Note: the PDK is modified. The flow below ran on ASAP7 with modified .lib files, in which the cells' delays, pin capacitances and power were randomly rescaled. The results are therefore not those of the original ASAP7. The other PDK files (.lef, .gds, wire RC) are unchanged.

===== config.mk =====
export PLATFORM = asap7
export DESIGN_NAME = booth_seq_multiplier
export DESIGN_NICKNAME = d
export VERILOG_FILES = /design/src/rtl/booth_seq_multiplier.sv
export SDC_FILE = /design/constraint.sdc
export NUM_CORES = 1
export LEC_CHECK = 0
export ABC_AREA = 1
export BC_NLDM_LIB_FILES = /design/modified/asap7sc7p5t_AO_RVT_FF_nldm_211120.lib /design/modified/asap7sc7p5t_INVBUF_RVT_FF_nldm_220122.lib /design/modified/asap7sc7p5t_OA_RVT_FF_nldm_211120.lib /design/modified/asap7sc7p5t_SIMPLE_RVT_FF_nldm_211120.lib /design/modified/asap7sc7p5t_SEQ_RVT_FF_nldm_220123.lib
export BUFFER_PORTS_ARGS = -buffer_cell BUFx3_ASAP7_75t_R
export CAP_MARGIN = 20
export CORE_MARGIN = 0.75
export CORE_UTILIZATION = 25
export CORNER = BC
export CTS_BUF_LIST = BUFx8_ASAP7_75t_R
export CTS_CLUSTER_SIZE = 12
export DETAILED_ROUTE_END_ITERATION = 8
export MAX_ROUTING_LAYER = M5
export PLACE_DENSITY = 0.39
export SKIP_CTS_REPAIR_TIMING = 1
export SLEW_MARGIN = 25
export SYNTH_ARGS = -nofsm -noshare
export SYNTH_HDL_FRONTEND = slang
export SYNTH_SLANG_ARGS = --single-unit

===== constraint.sdc =====
# times in ps, capacitances in fF
create_clock -name clk -period 1190 [get_ports clk]
set_input_delay 238 -clock clk [delete_from_list [all_inputs] [get_ports clk]]
set_output_delay 238 -clock clk [all_outputs]
set_load 1 [all_outputs]

===== src/rtl/booth_seq_multiplier.sv =====
// -----------------------------------------------------------------------------
// booth_seq_multiplier
//   Sequential radix-2 Booth multiplier: signed N x N -> signed 2N product.
//   Performs one Booth iteration per clock, the same rhythm as the sequential
//   non-restoring divider. It rebuilds dividends from (quotient, divisor) in
//   the divide/multiply datapath. Only one operation is in flight at a time,
//   and a start/busy/done handshake controls it.
//
//   Latency: start is sampled at edge E0. After N iterations, done is high
//   for the one cycle that follows edge EN. A start in the DONE cycle is
//   accepted, so back-to-back operations give one result per N+1 clocks.
//
// Parameters
//   N        operand width in bits (N >= 2)
//
// Ports
//   clk      in   clock, rising edge
//   rst      in   asynchronous active-high reset
//   start    in   request; honoured only when not busy (IDLE or DONE)
//   mcand    in   [N-1:0]  signed multiplicand, captured on accepted start
//   mplier   in   [N-1:0]  signed multiplier, captured on accepted start
//   busy     out  high while iterating
//   done     out  one-cycle pulse: product valid
//   product  out  [2N-1:0] signed product, held until the next completion
//   ovf      out  (only with MUL_OVF_EN) product not representable in
//                 signed N bits; registered together with product
//
// Build option
//   MUL_OVF_EN  when defined, adds the ovf port and its overflow detector
// -----------------------------------------------------------------------------
module booth_seq_multiplier #(
   parameter int N = 8
) (
   input  logic           clk,
   input  logic           rst,
   input  logic           start,
   input  logic [N-1:0]   mcand,
   input  logic [N-1:0]   mplier,
   output logic           busy,
   output logic           done,
   output logic [2*N-1:0] product
`ifdef MUL_OVF_EN
   ,
   output logic           ovf
`endif
);

   localparam int CW = $clog2(N + 1);

   localparam logic [1:0] S_IDLE = 2'd0;
   localparam logic [1:0] S_RUN  = 2'd1;
   localparam logic [1:0] S_DONE = 2'd2;

   logic [1:0]     state_q, state_d;
   logic [N:0]     a_q, a_d;        // accumulator, one bit wider than mcand
   logic [N-1:0]   q_q, q_d;        // multiplier / low product half
   logic           q1_q, q1_d;      // Booth look-behind bit
   logic [N:0]     m_q, m_d;        // sign-extended multiplicand
   logic [CW-1:0]  cnt_q, cnt_d;
   logic [2*N-1:0] prod_q, prod_d;

   logic [N:0]     sum;
   logic [N:0]     a_sh;
   logic [N-1:0]   q_sh;
   logic           q1_sh;
   logic [2*N-1:0] full;

`ifdef MUL_OVF_EN
   logic           ovf_q, ovf_d;
`endif

   // Datapath for a single iteration: a conditional add or subtract, followed
   // by an arithmetic right shift of {A,Q,q_1}.
   always_comb begin
      sum = a_q;
      case ({q_q[0], q1_q})
         2'b01:   sum = a_q + m_q;
         2'b10:   sum = a_q - m_q;
         default: sum = a_q;
      endcase
      a_sh  = {sum[N], sum[N:1]};
      q_sh  = {sum[0], q_q[N-1:1]};
      q1_sh = q_q[0];
      // The guard bit a_sh[N] is redundant once all N shifts are done.
      full  = {a_sh[N-1:0], q_sh};
   end

   always_comb begin
      state_d = state_q;
      a_d     = a_q;
      q_d     = q_q;
      q1_d    = q1_q;
      m_d     = m_q;
      cnt_d   = cnt_q;
      prod_d  = prod_q;
`ifdef MUL_OVF_EN
      ovf_d   = ovf_q;
`endif
      case (state_q)
         S_IDLE, S_DONE: begin
            if (start) begin
               a_d     = '0;
               q_d     = mplier;
               q1_d    = 1'b0;
               m_d     = {mcand[N-1], mcand};
               cnt_d   = CW'(N);
               state_d = S_RUN;
            end else begin
               state_d = S_IDLE;
            end
         end
         S_RUN: begin
            a_d   = a_sh;
            q_d   = q_sh;
            q1_d  = q1_sh;
            cnt_d = cnt_q - CW'(1);
            if (cnt_q == CW'(1)) begin
               prod_d  = full;
`ifdef MUL_OVF_EN
               // Fits in signed N bits only when the top N+1 bits all agree.
               ovf_d   = ~((&full[2*N-1:N-1]) | ~(|full[2*N-1:N-1]));
`endif
               state_d = S_DONE;
            end
         end
         default: state_d = S_IDLE;
      endcase
   end

   always_ff @(posedge clk or posedge rst) begin
      if (rst) begin
         state_q <= S_IDLE;
         a_q     <= '0;
         q_q     <= '0;
         q1_q    <= 1'b0;
         m_q     <= '0;
         cnt_q   <= '0;
         prod_q  <= '0;
`ifdef MUL_OVF_EN
         ovf_q   <= 1'b0;
`endif
      end else begin
         state_q <= state_d;
         a_q     <= a_d;
         q_q     <= q_d;
         q1_q    <= q1_d;
         m_q     <= m_d;
         cnt_q   <= cnt_d;
         prod_q  <= prod_d;
`ifdef MUL_OVF_EN
         ovf_q   <= ovf_d;
`endif
      end
   end

   assign busy    = (state_q == S_RUN);
   assign done    = (state_q == S_DONE);
   assign product = prod_q;
`ifdef MUL_OVF_EN
   assign ovf     = ovf_q;
`endif

endmodule


===== asap7_excerpts/config.mk =====
# Some lines of asap7/config.mk
# A value set with ?= is a default, which the design's own settings replace.
export DONT_USE_CELLS          = *x1p*_ASAP7* *xp*_ASAP7*
export DONT_USE_CELLS          += SDF* ICG*
export MIN_ROUTING_LAYER       ?= M2
export MIN_CLK_ROUTING_LAYER   ?= M4
export MAX_ROUTING_LAYER       ?= M7

===== asap7_excerpts/tech.lef =====
# Some lines of asap7/lef/asap7_tech_1x_201209.lef
LAYER M1
  TYPE ROUTING ;
  DIRECTION VERTICAL ;
  PITCH 0.036 ;
  WIDTH 0.018 ;
END M1
LAYER M2
  TYPE ROUTING ;
  DIRECTION HORIZONTAL ;
  WIDTH 0.018 ;
  PITCH 0.045 0.036 ;
END M2
LAYER M3
  TYPE ROUTING ;
  DIRECTION VERTICAL ;
  PITCH 0.036 ;
  WIDTH 0.018 ;
END M3
LAYER M4
  TYPE ROUTING ;
  DIRECTION HORIZONTAL ;
  PITCH 0.048 ;
  WIDTH 0.024 ;
END M4
LAYER M5
  TYPE ROUTING ;
  DIRECTION VERTICAL ;
  PITCH 0.048 ;
  WIDTH 0.024 ;
END M5
LAYER M6
  TYPE ROUTING ;
  DIRECTION HORIZONTAL ;
  PITCH 0.064 ;
  WIDTH 0.032 ;
END M6
LAYER M7
  TYPE ROUTING ;
  DIRECTION VERTICAL ;
  PITCH 0.064 ;
  WIDTH 0.032 ;
  TYPE ROUTING ;
  DIRECTION VERTICAL ;
END M7
# Some lines of asap7/lef/asap7sc7p5t_28_R_1x_220121a.lef
SITE asap7sc7p5t
  CLASS CORE ;
  SIZE 0.054 BY 0.270 ;
END asap7sc7p5t

===== asap7_excerpts/setRC.tcl =====
# Some lines of asap7/setRC.tcl
# kohm/um and fF/um, for estimates until the routed wires are extracted.
set_layer_rc -layer M2 -resistance 4.62311E-02 -capacitance 1.84542E-01
set_layer_rc -layer M3 -resistance 3.63251E-02 -capacitance 1.53955E-01
set_layer_rc -layer M4 -resistance 2.03083E-02 -capacitance 1.89434E-01
set_layer_rc -layer M5 -resistance 1.93005E-02 -capacitance 1.71593E-01
set_layer_rc -layer M6 -resistance 1.18619E-02 -capacitance 1.76146E-01
set_layer_rc -layer M7 -resistance 1.25311E-02 -capacitance 1.47030E-01
set_wire_rc -signal -resistance 3.23151E-02 -capacitance 1.73323E-01
set_wire_rc -clock -resistance 5.13971E-02 -capacitance 1.44549E-01

===== asap7_excerpts/modified/cells.lib =====
/* Modified .lib (not the original ASAP7 values) */
/* An excerpt, not the whole library; the values are the modified ones that the flow read. It holds,
   for a selection of cell families, the type with the most total area after synthesis of the first
   run. It also covers part of the worst setup path after synthesis of the first run. Some of that
   path's arcs have their delay table, with only the index points near the path's slews and loads.
   Of an arc's conditions, only those that set its delay on the path are kept. The other tables are
   samples, cut to their first index points. All files have the units and conditions of the first.
   Other cells, attributes and tables are omitted. */
/* /design/modified/asap7sc7p5t_AO_RVT_FF_nldm_211120.lib (modified) */
library (asap7sc7p5t_AO_RVT_FF_nldm_211120) {
  delay_model : table_lookup;
  capacitive_load_unit (1,ff);
  leakage_power_unit : "1pW";
  time_unit : "1ps";
  voltage_unit : "1V";
  nom_voltage : 0.77;
  lu_table_template (delay_template_7x7_x1) {
    variable_1 : input_net_transition;
    variable_2 : total_output_net_capacitance;
  }
  cell (AO21x1_ASAP7_75t_R) {
    area : 0.08748;
    leakage_power () {
      value : 91.0368;
    }
    pin (Y) {
      direction : output;
      function : "(A1 * A2) + (B)";
      max_capacitance : 46.08;
    }
    pin (A1) {
      direction : input;
      capacitance : 0.76261;
    }
    pin (A2) {
      direction : input;
      capacitance : 0.780033;
    }
    pin (B) {
      direction : input;
      capacitance : 0.780389;
    }
  }
  cell (AOI21x1_ASAP7_75t_R) {
    area : 0.11664;
    pin (Y) {
      direction : output;
      function : "(!A1 * !B) + (!A2 * !B)";
      max_capacitance : 23.04;
      timing () {
        related_pin : "A1";
        timing_sense : negative_unate;
        timing_type : combinational;
        cell_fall (delay_template_7x7_x1) {
          index_1 ("20, 40");
          index_2 ("0.72, 1.44, 2.88");
          values ( \
            "11.4185, 13.8959, 18.0174", \
            "14.2768, 17.535, 22.9849" \
          );
        }
      }
    }
    pin (A1) {
      direction : input;
      capacitance : 1.52494;
    }
    pin (A2) {
      direction : input;
      capacitance : 1.34042;
    }
    pin (B) {
      direction : input;
      capacitance : 1.52719;
    }
  }
}
/* /design/modified/asap7sc7p5t_INVBUF_RVT_FF_nldm_220122.lib (modified) */
library (asap7sc7p5t_INVBUF_RVT_FF_nldm_211120) {
  lu_table_template (delay_template_7x7_x1) {
    variable_1 : input_net_transition;
    variable_2 : total_output_net_capacitance;
  }
  power_lut_template (power_template_7x7_x1) {
    variable_1 : input_transition_time;
    variable_2 : total_output_net_capacitance;
  }
  cell (BUFx2_ASAP7_75t_R) {
    area : 0.0729;
    leakage_power () {
      value : 183.525;
    }
    pin (Y) {
      direction : output;
      function : "A";
      max_capacitance : 92.16;
    }
    pin (A) {
      direction : input;
      capacitance : 0.779007;
    }
  }
  cell (BUFx6f_ASAP7_75t_R) {
    area : 0.1458;
    pin (Y) {
      direction : output;
      function : "A";
      max_capacitance : 184.32;
      timing () {
        related_pin : "A";
        timing_sense : positive_unate;
        timing_type : combinational;
        cell_fall (delay_template_7x7_x1) {
          index_1 ("40, 80");
          index_2 ("5.76, 11.52, 23.04");
          values ( \
            "25.3008, 28.4771, 34.0256", \
            "32.4053, 35.8213, 41.5639" \
          );
        }
      }
    }
    pin (A) {
      direction : input;
      capacitance : 1.79977;
    }
  }
  cell (INVx1_ASAP7_75t_R) {
    area : 0.04374;
    leakage_power () {
      value : 36.204;
    }
    pin (Y) {
      direction : output;
      function : "!A";
      max_capacitance : 46.08;
      internal_power () {
        related_pin : "A";
        rise_power (power_template_7x7_x1) {
          index_1 ("5, 10, 20");
          index_2 ("0.72, 1.44");
          values ( \
            "0.21856, 0.225096", \
            "0.210435, 0.214369", \
            "0.213273, 0.21481" \
          );
        }
      }
    }
    pin (A) {
      direction : input;
      capacitance : 0.813622;
    }
  }
  cell (INVx3_ASAP7_75t_R) {
    area : 0.0729;
    pin (Y) {
      direction : output;
      function : "!A";
      max_capacitance : 92.16;
      timing () {
        related_pin : "A";
        timing_sense : negative_unate;
        timing_type : combinational;
        cell_rise (delay_template_7x7_x1) {
          index_1 ("20, 40, 80, 160");
          index_2 ("2.88, 5.76");
          values ( \
            "11.3649, 15.6299", \
            "15.1932, 20.9324", \
            "20.4006, 28.1569", \
            "27.9509, 38.2046" \
          );
        }
      }
    }
    pin (A) {
      direction : input;
      capacitance : 2.33175;
    }
  }
}
/* /design/modified/asap7sc7p5t_OA_RVT_FF_nldm_211120.lib (modified) */
library (asap7sc7p5t_OA_RVT_FF_nldm_211120) {
  lu_table_template (delay_template_7x7_x1) {
    variable_1 : input_net_transition;
    variable_2 : total_output_net_capacitance;
  }
  cell (OA21x2_ASAP7_75t_R) {
    area : 0.10206;
    leakage_power () {
      value : 207.188;
    }
    pin (Y) {
      direction : output;
      function : "(A1 * B) + (A2 * B)";
      max_capacitance : 92.16;
      timing () {
        related_pin : "A1";
        timing_sense : positive_unate;
        timing_type : combinational;
        cell_rise (delay_template_7x7_x1) {
          index_1 ("5, 10, 20");
          index_2 ("1.44, 2.88, 5.76");
          values ( \
            "29.0354, 33.7333, 41.7803", \
            "31.7485, 36.4475, 44.4883", \
            "36.9501, 41.6007, 49.6252" \
          );
        }
      }
    }
    pin (A1) {
      direction : input;
      capacitance : 0.587439;
    }
    pin (A2) {
      direction : input;
      capacitance : 0.616065;
    }
    pin (B) {
      direction : input;
      capacitance : 0.604505;
    }
  }
}
/* /design/modified/asap7sc7p5t_SIMPLE_RVT_FF_nldm_211120.lib (modified) */
library (asap7sc7p5t_SIMPLE_RVT_FF_nldm_250407) {
  lu_table_template (delay_template_7x7) {
    variable_1 : input_net_transition;
    variable_2 : total_output_net_capacitance;
  }
  power_lut_template (power_template_7x7) {
    variable_1 : input_transition_time;
    variable_2 : total_output_net_capacitance;
  }
  cell (AND2x2_ASAP7_75t_R) {
    area : 0.08748;
    pin (Y) {
      direction : output;
      function : "(A * B)";
      max_capacitance : 92.16;
      timing () {
        related_pin : "B";
        timing_sense : positive_unate;
        timing_type : combinational;
        cell_fall (delay_template_7x7) {
          index_1 ("40, 80, 160");
          index_2 ("1.44, 2.88");
          values ( \
            "30.8893, 33.9927", \
            "39.7978, 43.1421", \
            "52.5766, 56.3381" \
          );
        }
      }
    }
    pin (A) {
      direction : input;
      capacitance : 0.689943;
    }
    pin (B) {
      direction : input;
      capacitance : 0.703953;
    }
  }
  cell (AND3x1_ASAP7_75t_R) {
    area : 0.08748;
    cell_leakage_power : 137.347;
    leakage_power () {
      value : 137.347;
    }
    pin (Y) {
      direction : output;
      function : "(A * B * C)";
      max_capacitance : 46.08;
    }
    pin (A) {
      direction : input;
      capacitance : 0.797053;
    }
    pin (B) {
      direction : input;
      capacitance : 0.747185;
    }
    pin (C) {
      direction : input;
      capacitance : 0.787409;
    }
  }
  cell (FAx1_ASAP7_75t_R) {
    area : 0.20412;
    cell_leakage_power : 319.946;
    leakage_power () {
      value : 319.946;
    }
    pin (CON) {
      direction : output;
      function : "(!A * !B) + (!A * !CI) + (!B * !CI)";
      max_capacitance : 46.08;
      timing () {
        related_pin : "B";
        timing_sense : negative_unate;
        timing_type : combinational;
        when : "(A * !CI)";
        cell_fall (delay_template_7x7) {
          index_1 ("20, 40");
          index_2 ("2.88, 5.76");
          values ( \
            "29.8544, 43.4956", \
            "36.7961, 50.6413" \
          );
        }
      }
    }
    pin (SN) {
      direction : output;
      function : "(A * B * !CI) + (A * !B * CI) + (!A * B * CI) + (!A * !B * !CI)";
      max_capacitance : 46.08;
    }
    pin (A) {
      direction : input;
      capacitance : 2.18631;
    }
    pin (B) {
      direction : input;
      capacitance : 2.39892;
    }
    pin (CI) {
      direction : input;
      capacitance : 1.76688;
    }
  }
  cell (NAND2x1_ASAP7_75t_R) {
    area : 0.08748;
    pin (Y) {
      direction : output;
      function : "(!A) + (!B)";
      max_capacitance : 46.08;
      timing () {
        related_pin : "A";
        timing_sense : negative_unate;
        timing_type : combinational;
        cell_rise (delay_template_7x7) {
          index_1 ("10, 20, 40");
          index_2 ("0.72, 1.44, 2.88, 5.76");
          values ( \
            "15.3122, 18.5954, 24.9827, 37.4913", \
            "20.0397, 23.9462, 30.5853, 43.1166", \
            "26.8828, 31.9033, 40.5539, 54.5887" \
          );
        }
      }
    }
    pin (A) {
      direction : input;
      capacitance : 1.03582;
    }
    pin (B) {
      direction : input;
      capacitance : 1.03733;
    }
  }
  cell (NAND2x2_ASAP7_75t_R) {
    area : 0.1458;
    cell_leakage_power : 239.517;
    leakage_power () {
      value : 239.517;
    }
    pin (Y) {
      direction : output;
      function : "(!A) + (!B)";
      max_capacitance : 92.16;
    }
    pin (A) {
      direction : input;
      capacitance : 2.01513;
    }
    pin (B) {
      direction : input;
      capacitance : 2.13289;
    }
  }
  cell (NOR2x1_ASAP7_75t_R) {
    area : 0.08748;
    cell_leakage_power : 57.3411;
    leakage_power () {
      value : 57.3411;
    }
    pin (Y) {
      direction : output;
      function : "(!A * !B)";
      max_capacitance : 46.08;
      timing () {
        related_pin : "B";
        timing_sense : negative_unate;
        timing_type : combinational;
        cell_rise (delay_template_7x7) {
          index_1 ("10, 20");
          index_2 ("0.72, 1.44, 2.88");
          values ( \
            "7.27724, 9.3358, 13.1132", \
            "9.02756, 11.7835, 16.2047" \
          );
        }
      }
      internal_power () {
        related_pin : "B";
        rise_power (power_template_7x7) {
          index_1 ("5, 10");
          index_2 ("0.72, 1.44, 2.88");
          values ( \
            "0.676021, 0.691644, 0.704209", \
            "0.658651, 0.671608, 0.688682" \
          );
        }
      }
    }
    pin (A) {
      direction : input;
      capacitance : 1.11123;
    }
    pin (B) {
      direction : input;
      capacitance : 1.12627;
    }
  }
  cell (OR2x2_ASAP7_75t_R) {
    area : 0.08748;
    cell_leakage_power : 134.567;
    leakage_power () {
      value : 134.567;
    }
    pin (Y) {
      direction : output;
      function : "(A) + (B)";
      max_capacitance : 92.16;
      timing () {
        related_pin : "A";
        timing_sense : positive_unate;
        timing_type : combinational;
        cell_rise (delay_template_7x7) {
          index_1 ("5, 10");
          index_2 ("1.44, 2.88, 5.76");
          values ( \
            "15.1407, 17.6373, 22.0386", \
            "16.7951, 19.2852, 23.6946" \
          );
        }
      }
    }
    pin (A) {
      direction : input;
      capacitance : 0.574119;
    }
    pin (B) {
      direction : input;
      capacitance : 0.572042;
    }
  }
  cell (TIEHIx1_ASAP7_75t_R) {
    area : 0.04374;
    cell_leakage_power : 1.15889;
    leakage_power () {
      value : 1.15889;
    }
    pin (H) {
      direction : output;
      function : "1";
    }
  }
  cell (XOR2x2_ASAP7_75t_R) {
    area : 0.16038;
    cell_leakage_power : 331.212;
    leakage_power () {
      value : 331.212;
    }
    pin (Y) {
      direction : output;
      function : "(A * !B) + (!A * B)";
      max_capacitance : 92.16;
      timing () {
        related_pin : "A";
        timing_sense : non_unate;
        timing_type : combinational;
        cell_rise (delay_template_7x7) {
          index_1 ("20, 40");
          index_2 ("1.44, 2.88");
          values ( \
            "46.843, 51.3194", \
            "53.3606, 57.8017" \
          );
        }
      }
    }
    pin (A) {
      direction : input;
      capacitance : 1.39416;
    }
    pin (B) {
      direction : input;
      capacitance : 1.51444;
    }
  }
}
/* /design/modified/asap7sc7p5t_SEQ_RVT_FF_nldm_220123.lib (modified) */
library (asap7sc7p5t_SEQ_RVT_FF_nldm_220123) {
  lu_table_template (delay_template_7x7) {
    variable_1 : input_net_transition;
    variable_2 : total_output_net_capacitance;
  }
  power_lut_template (passive_power_template_7x1) {
    variable_1 : input_transition_time;
  }
  cell (DFFASRHQNx1_ASAP7_75t_R) {
    area : 0.37908;
    leakage_power () {
      value : 205.925;
    }
    pin (QN) {
      direction : output;
      function : "IQN";
      max_capacitance : 46.08;
      timing () {
        related_pin : "CLK";
        timing_sense : non_unate;
        timing_type : rising_edge;
        cell_fall (delay_template_7x7) {
          index_1 ("5, 10");
          index_2 ("1.44, 2.88, 5.76, 11.52");
          values ( \
            "62.2787, 72.0052, 86.8404, 110.766", \
            "64.646, 74.3735, 89.2043, 113.129" \
          );
        }
      }
    }
    pin (CLK) {
      direction : input;
      capacitance : 0.679255;
      internal_power () {
        when : "(!D * !RESETN * !SETN * !QN)";
        rise_power (passive_power_template_7x1) {
          index_1 ("5, 10, 20");
          values ( \
            "0.50175, 0.49449, 0.487458" \
          );
        }
      }
    }
    pin (D) {
      direction : input;
      capacitance : 0.841629;
    }
    pin (RESETN) {
      direction : input;
      capacitance : 1.08393;
    }
    pin (SETN) {
      direction : input;
      capacitance : 1.57202;
    }
    ff (IQN,IQNN) {
      clear : "!SETN";
      clocked_on : "CLK";
      next_state : "!D";
      preset : "!RESETN";
    }
  }
}

Results with the modified .lib:
; ---- The excerpt's cells in the synthesized netlist of the first run
[synth_cells_by_type]
columns = lib_cell, n, area_um2
row1 = DFFASRHQNx1, 47, 17.817
row2 = NOR2x1, 96, 8.398
row3 = INVx1, 66, 2.887
row4 = AO21x1, 24, 2.100
row5 = AOI21x1, 9, 1.050
row6 = OA21x2, 7, 0.714
row7 = AND3x1, 8, 0.700
row8 = AND2x2, 7, 0.612
row9 = BUFx2, 8, 0.583
row10 = XOR2x2, 3, 0.481
row11 = NAND2x2, 3, 0.437
row12 = FAx1, 2, 0.408
row13 = NAND2x1, 4, 0.350
row14 = BUFx6f, 1, 0.146
row15 = INVx3, 2, 0.146
row16 = OR2x2, 1, 0.087
row17 = TIEHIx1, 1, 0.044
row18 = other types (11), 70, 9.987
row19 = all cells, 359, 46.948

; ---- Slew, load and delay along the worst setup path after synthesis of the first run
; OpenSTA, ideal clock, no wires.
[synth_path_start]
path_kind = flip-flop to flip-flop
launch_clk_at_ps = 0.0
[synth_path_arcs]
columns = lib_cell, pins, edges, in_slew_ps, output_load_fF, cell_delay_ps, t_out_ps
row1 = DFFASRHQNx1, CLK to QN, rise to fall, 0.0, 3.44, 72.5, 72.5
row2 = INVx3, A to Y, fall to rise, 45.4, 3.91, 18.1, 90.6
row3 = NOR2x2, B to Y, rise to fall, 21.9, 12.28, 23.9, 114.5
row4 = BUFx6f, A to Y, fall to fall, 40.2, 15.57, 30.5, 145.0
row5 = NOR2x1, B to Y, fall to rise, 19.7, 1.29, 11.1, 156.1
row6 = XOR2x2, A to Y, rise to rise, 20.6, 2.40, 50.0, 206.1
row7 = FAx1, B to CON, rise to fall, 20.7, 3.58, 33.4, 239.5
row8 = AND2x2, B to Y, fall to fall, 55.2, 1.38, 34.1, 273.7
row9 = NOR3x1, C to Y, fall to rise, 11.5, 1.13, 11.1, 284.7
row10 = NOR2x1, B to Y, rise to fall, 16.6, 1.52, 10.7, 295.5
row11 = AOI21x1, A1 to Y, fall to rise, 13.9, 3.46, 19.3, 314.8
row12 = INVx1, A to Y, rise to fall, 36.5, 1.00, 12.5, 327.3
row13 = NAND2x1, A to Y, fall to rise, 15.5, 1.50, 21.8, 349.1
row14 = AOI21x1, A1 to Y, rise to fall, 25.7, 1.12, 13.8, 362.9
row15 = NOR2x1, B to Y, fall to rise, 16.7, 1.07, 9.7, 372.6
row16 = NOR2x1, A to Y, rise to fall, 12.4, 1.12, 10.0, 382.6
row17 = NOR2x1, B to Y, fall to rise, 11.1, 1.13, 8.7, 391.3
row18 = NOR2x1, B to Y, rise to fall, 13.5, 2.46, 12.4, 403.7
row19 = NOR2x1, B to Y, fall to rise, 19.9, 1.13, 10.6, 414.3
row20 = NOR2x1, B to Y, rise to fall, 14.2, 1.57, 10.3, 424.5
row21 = INVx2, A to Y, fall to rise, 14.1, 0.84, 7.2, 431.8
[synth_capture]
arrival_time_ps = 431.8
t_required_ps = 1167.2
path_slack_ps = 735.5

Results with the modified .lib:
==> results of run 1 <==
[cell usage after synthesis (all sizes together)]
| library cell | number | area (sq um) |
|---|---|---|
| DFFASRHQN | 47 | 17.8 |
| AND2 | 7 | 0.612 |
| AO221 | 7 | 1.02 |
| MAJ | 3 | 0.394 |
| AOI22 | 7 | 1.02 |
| BUF | 9 | 0.729 |
| OR2 | 1 | 0.0875 |
| OA21 | 7 | 0.714 |
| XOR2 | 4 | 0.656 |
| AO21 | 25 | 2.20 |
| NAND2 | 7 | 0.787 |
| NOR3 | 29 | 5.04 |
| AND4 | 1 | 0.102 |
| OR3 | 1 | 0.0875 |
| NOR2 | 106 | 9.86 |
| INV | 78 | 3.62 |
| FA | 2 | 0.408 |
| TIEHI | 1 | 0.0437 |
| AOI21 | 9 | 1.05 |
| AND3 | 8 | 0.700 |
[logic make-up after synthesis]
logic type,share of synthesized area (%)
other cells,0.0932
compound gates,12.8
simple gates,36.8
buf+inv,9.25
fa+ha+maj,1.71
xor+xnor,1.40
flops,38.0
[metal layers]
| metal | GRT usage [%] | vias up | part of all wire [%] |
|---|---|---|---|
| M2 | 12.3 | 1574 | 48 |
| M5 | 1.51 | 0 | 2.7 |
| M7 | - | - | 0 |
| M6 | - | 0 | 0 |
| M1 | - | 1220 | - |
| M4 | 1.29 | 25 | 3.8 |
| M3 | 8.86 | 70 | 45 |
[through the flow]
step	hold WS [ps]	util (%)	area (sq um)	setup slack (ps)	instances
6_report	70.9	30.4	56.1	677	544
5_1_grt	72.9	30.4	56.1	665	544
4_1_cts	71.2	30.3	55.9	674	542
3_5_place_dp	70.6	29.7	54.8	660	534
3_3_place_gp	70.5	29.4	54.3	664	532
2_1_floorplan	70.3	-	49.0	735	405
[worst max path at each step]
stage	end	slack, ps	cells past startpoint
6_report	busy	677	2
4_1_cts	busy	674	2
3_5_place_dp	q_q[7]	660	6
3_3_place_gp	q_q[7]	664	6
2_1_floorplan	a_q[7]	735	20
5_1_grt	busy	665	2
[sequential cells by signal (all words and copies together) (netlist names)]
signal and count:
a_q 8, q_q 8, state_q 2, q1_q 1, product 16, m_q 8
cnt_q 4
[cell type report]
class                   instances  area share [%]
clock buffers                   5            1.56
clock inverters                 3           0.364
inverters                      78            6.47
multi-input cells             224            44.1
flip-flops and latches         47            31.7
well taps                     100            5.19
tie cells                      47            3.66
repair buffers                 40            6.96
[critical path, delay by kind of cell (launching register included)]
kind	cells	cell delay [ps]
buf+inv	1	37
simple gates	1	84
flops	1	105
==> metrics, run 1 <==
initial drt markers 72; M4 wire len 32 microns; CTS clock-pin slew for the worst setup and hold paths 17 ps; critical path data required time 952 ps; hold-critical path depth 3; Critical Path AT 275 ps; WL final 845 microns; WS Path Type reg2out; Slew Limit Fails 0; Final HPWL DP 680 microns; maximum number of pins on one net before global-route repair 31; # rows 50; cells on worst reg2reg path 19; Clock Skew 3.00 ps; fraction of layout cells with a size suffix above 1 22.1%; fmax 1950 MHz; Critical Path Start Type flip-flop; Hold Crit Start product[13]; Worst Setup SP state_q[0]; deepest clock path buffer count 2; status completed; drt drc 0; # diodes 0; Vias 2889; unique cell type count in the Yosys netlist 28; area delta synth->final 19.6%; commonest non-fill, non-tap cell in the layout NOR2x1; # port buffers 36; Critical Path, Cell by Cell NOR2x1 -> BUFx3; Fillers 898; first-pass GRT wire length 1.42 mm; register area share after synthesis 38.0%; Slew @ Worst Pin 144 ps; reg-to-reg slack, setup 715 ps; RSZ-0062 raised after global routing false; drt wl/cell 1.55 microns; synthesized flop and latch total 47; Max H-tree Level 2; Hold Path End product[13]; Syn Std Cell Area 46.9 sq um; Fin. Hold Viols 0; CTS tree built; vias in the first global route 2783; slew margin rel. 55.1%; CTS Buf Count 5; Setup crit end kind output pin; Max Cap Violations 0; Gate Count Post-Synth 359; RR Startpoint q1_q; M2 WL 408 microns; Initial Utilization 25.5%; die area 231 sq um; Yosys warning count 1; Post-Route Setup TNS 0 ps; global route overflow 0; gr usage total 6.34%; CP max stage cell DFFASRHQNx1; Die Wd 15.2 microns; sequential standard cell area 17.8 sq um; slowest stage delay, CP 105 ps; net count reported at finish 464; Clock Latency Late Sink 45 ps; fin crit period 513 ps; M3 routed WL 380 microns; gp weighted congestion 0.562; Post-DRT Antenna Nets 0; routed vias/inst 5.31; Setup Viol. Count Final 0; clock sink total 47; root buffer cell BUFx8; commonest cells after routing, fill and taps aside NOR2x1, INVx1, DFFASRHQNx1, TIEHIx1, BUFx3; Top Ports 37; Multi-input gate area 24.7 sq um; 1st-pass router iterations 2; Die Y-Extent 15.2 microns; Synth Area per Inst 0.131 sq um; Hold/Removal Path Class reg2reg; Core Box Area 184 sq um; r2r endpoint a_q[7]; Worst Path Max Fanout 18; Final period util 43.1%
Power of run 1 is left out: the tool's default activity adds up to more than one toggle a clock period on the data nets, which glitch-free logic cannot reach.
==> inputs of run 2 (changes only) <==
--- a/config.mk
+++ b/config.mk
@@ -5,7 +5,7 @@
 export SDC_FILE = /design/constraint.sdc
 export NUM_CORES = 1
 export LEC_CHECK = 0
-export ABC_AREA = 1
+export ABC_AREA = 0
 export BC_NLDM_LIB_FILES = /design/modified/asap7sc7p5t_AO_RVT_FF_nldm_211120.lib /design/modified/asap7sc7p5t_INVBUF_RVT_FF_nldm_220122.lib /design/modified/asap7sc7p5t_OA_RVT_FF_nldm_211120.lib /design/modified/asap7sc7p5t_SIMPLE_RVT_FF_nldm_211120.lib /design/modified/asap7sc7p5t_SEQ_RVT_FF_nldm_220123.lib
 export BUFFER_PORTS_ARGS = -buffer_cell BUFx3_ASAP7_75t_R
 export CAP_MARGIN = 20
==> constraint.sdc (replaced) <==
# times in ps, capacitances in fF
create_clock -name clk -period 530 [get_ports clk]
set_input_delay 106 -clock clk [delete_from_list [all_inputs] [get_ports clk]]
set_output_delay 106 -clock clk [all_outputs]
set_load 1 [all_outputs]
Results with the modified .lib:
==> metrics, run 2 <==
Max H-tree Level 2; Slew Limit Fails 0; RSZ-0062 raised after global routing false; die area 200 sq um; fraction of layout cells with a size suffix above 1 34.9%; commonest cells after routing, fill and taps aside DFFASRHQNx1, TIEHIx1, INVx1, BUFx3, OA21x2; Max Cap Violations 0; Syn Std Cell Area 40.0 sq um; # diodes 0; RR Startpoint q1_q; Hold/Removal Path Class in2async; area delta synth->final 22.5%; Fin. Hold Viols 0; status completed; CTS clock-pin slew for the worst setup and hold paths 19 ps; Finished Layout Cells 453; maximum number of pins on one net before global-route repair 22; Vias 2690; Final period util 95.7%; Clock Skew 3.47 ps; clock sink total 47; first-pass GRT wire length 1.31 mm; fin crit period 507 ps; Die Y-Extent 14.2 microns; global route overflow 0; Post-Route Setup TNS 0 ps; Yosys warning count 1; Finished Core Util 31.3%; # rows 46; CTS Buf Count 5; gr usage total 7.01%; register area share after synthesis 44.5%; Clock Latency Late Sink 46 ps; slowest stage delay, CP 86 ps; r2r endpoint a_q[7]; Critical Path, Cell by Cell BUFx3 -> INVx1 -> OA33x2 -> AND2x4 -> OA211x2 -> AO21x2 -> OA211x2 -> OAI21x1 -> AND4x2 -> XOR2x1 -> AO32x1; max reg flops 16; Initial Utilization 25.5%; Slew @ Worst Pin 203 ps; Critical Path AT 534 ps; drt drc 0; final instance area 49.1 sq um; WL final 827 microns; Gate Count Post-Synth 275; vias in the first global route 2543; Die Wd 14.2 microns; WS Path Type reg2reg; # port buffers 36; net count reported at finish 381; Synth Area per Inst 0.146 sq um; ys async rst share 100%; CP max stage cell DFFASRHQNx1; top cells by area, synth DFFASRHQNx1, OA21x2, INVx1, NAND2x1, AO21x1; Critical Path Start Type flip-flop; critical path data required time 557 ps; CTS tree built; Setup crit end kind flip-flop; Post-DP Area 47.9 sq um; Synth Flop Type DFFASRHQNx1; initial drt markers 66; Setup Viol. Count Final 0; Worst Path Max Fanout 6; fmax 1970 MHz; 1st-pass router iterations 4; Core Box Area 157 sq um; slew margin rel. 36.5%; cells on worst reg2reg path 11; deepest clock path buffer count 2; Post-DRT Antenna Nets 0; Synth area leader DFFASRHQNx1; drt wl/cell 1.83 microns; Final HPWL DP 600 microns; Top Ports 37; Synth top area share 44.5%; reg-to-reg slack, setup 23 ps; synthesized flop and latch total 47; placed cell count 445; root buffer cell BUFx8; routed vias/inst 5.94; Commonest cells post-synth DFFASRHQNx1, INVx1, OA21x2, NAND2x1, AO21x1; gp weighted congestion 0.572; most frequent cell after synthesis DFFASRHQNx1; Critical Path Most Common Cell OA211x2; unique cell type count in the Yosys netlist 36
## run 2: cell count changes in the layout (fill, tap and decap cells not counted), moves of 8 or more
cell,change
INVx2,-10
XNOR2x2,+10
OA21x2,+19
NAND2x1,+17
NOR2x2,-10
NOR2x1,-83
NOR3x1,-26
INVx1,-24
AOI21x1,-8
## run 2: logic make-up (layout without fill, tap and decap cells)
family,Yosys count,count (layout),synth area share (%)
compound gates,83,83,23.7
xor+xnor,19,19,7.65
fa+ha+maj,4,4,1.68
buf+inv,54,94,6.96
flops,47,47,44.5
other cells,1,47,0.109
simple gates,67,67,15.4
## run 2: layer usage
metal  part of all wire, %  vias up  global-route usage [%]  wire length [microns]
M1                       -     1037                       -                      -
M2                      47     1538                    12.7                    386
M3                      46       86                    10.2                    377
M4                     4.5       29                    1.72                     37
M5                     3.1        0                    1.75                     26
M6                       0        0                       -                      0
M7                       0        -                       -                      0
## run 2: layout make-up
cell class | count | area [sq um]
inverters | 42 | 1.85
clock inverters | 3 | 0.248
fillers | 777 | 108
clock buffers | 5 | 0.875
repair buffers | 44 | 4.14
well taps | 92 | 2.68
multi-input cells | 173 | 19.4
flip-flops and latches | 47 | 17.8
tie cells | 47 | 2.06
## run 2: worst max path at each step
stage                   to  cells after the start  slack [ps]   start
2_1_floorplan  product[12]                     14          19  q_q[0]
3_3_place_gp        a_q[7]                     11          29    q1_q
6_report            a_q[7]                     11          23    q1_q
4_1_cts        product[12]                     13          23  q_q[0]
3_5_place_dp        a_q[7]                     11          27    q1_q
5_1_grt        product[12]                     13           7  q_q[0]
## run 2: worst max-delay path, delay by kind of cell (launching register included)
kind	cells	cell delay, ps
compound gates	6	244
buf+inv	2	43
flops	1	86
xor+xnor	1	31
simple gates	2	80
## run 2: through the flow
step	setup WS, ps	hold slack [ps]
4_1_cts	23.1	59.9
3_5_place_dp	27.5	73.6
2_1_floorplan	19.5	72.3
3_3_place_gp	29.0	73.3
6_report	23.0	59.8
5_1_grt	7.49	57.7
Power of run 2 is left out for the same reason.
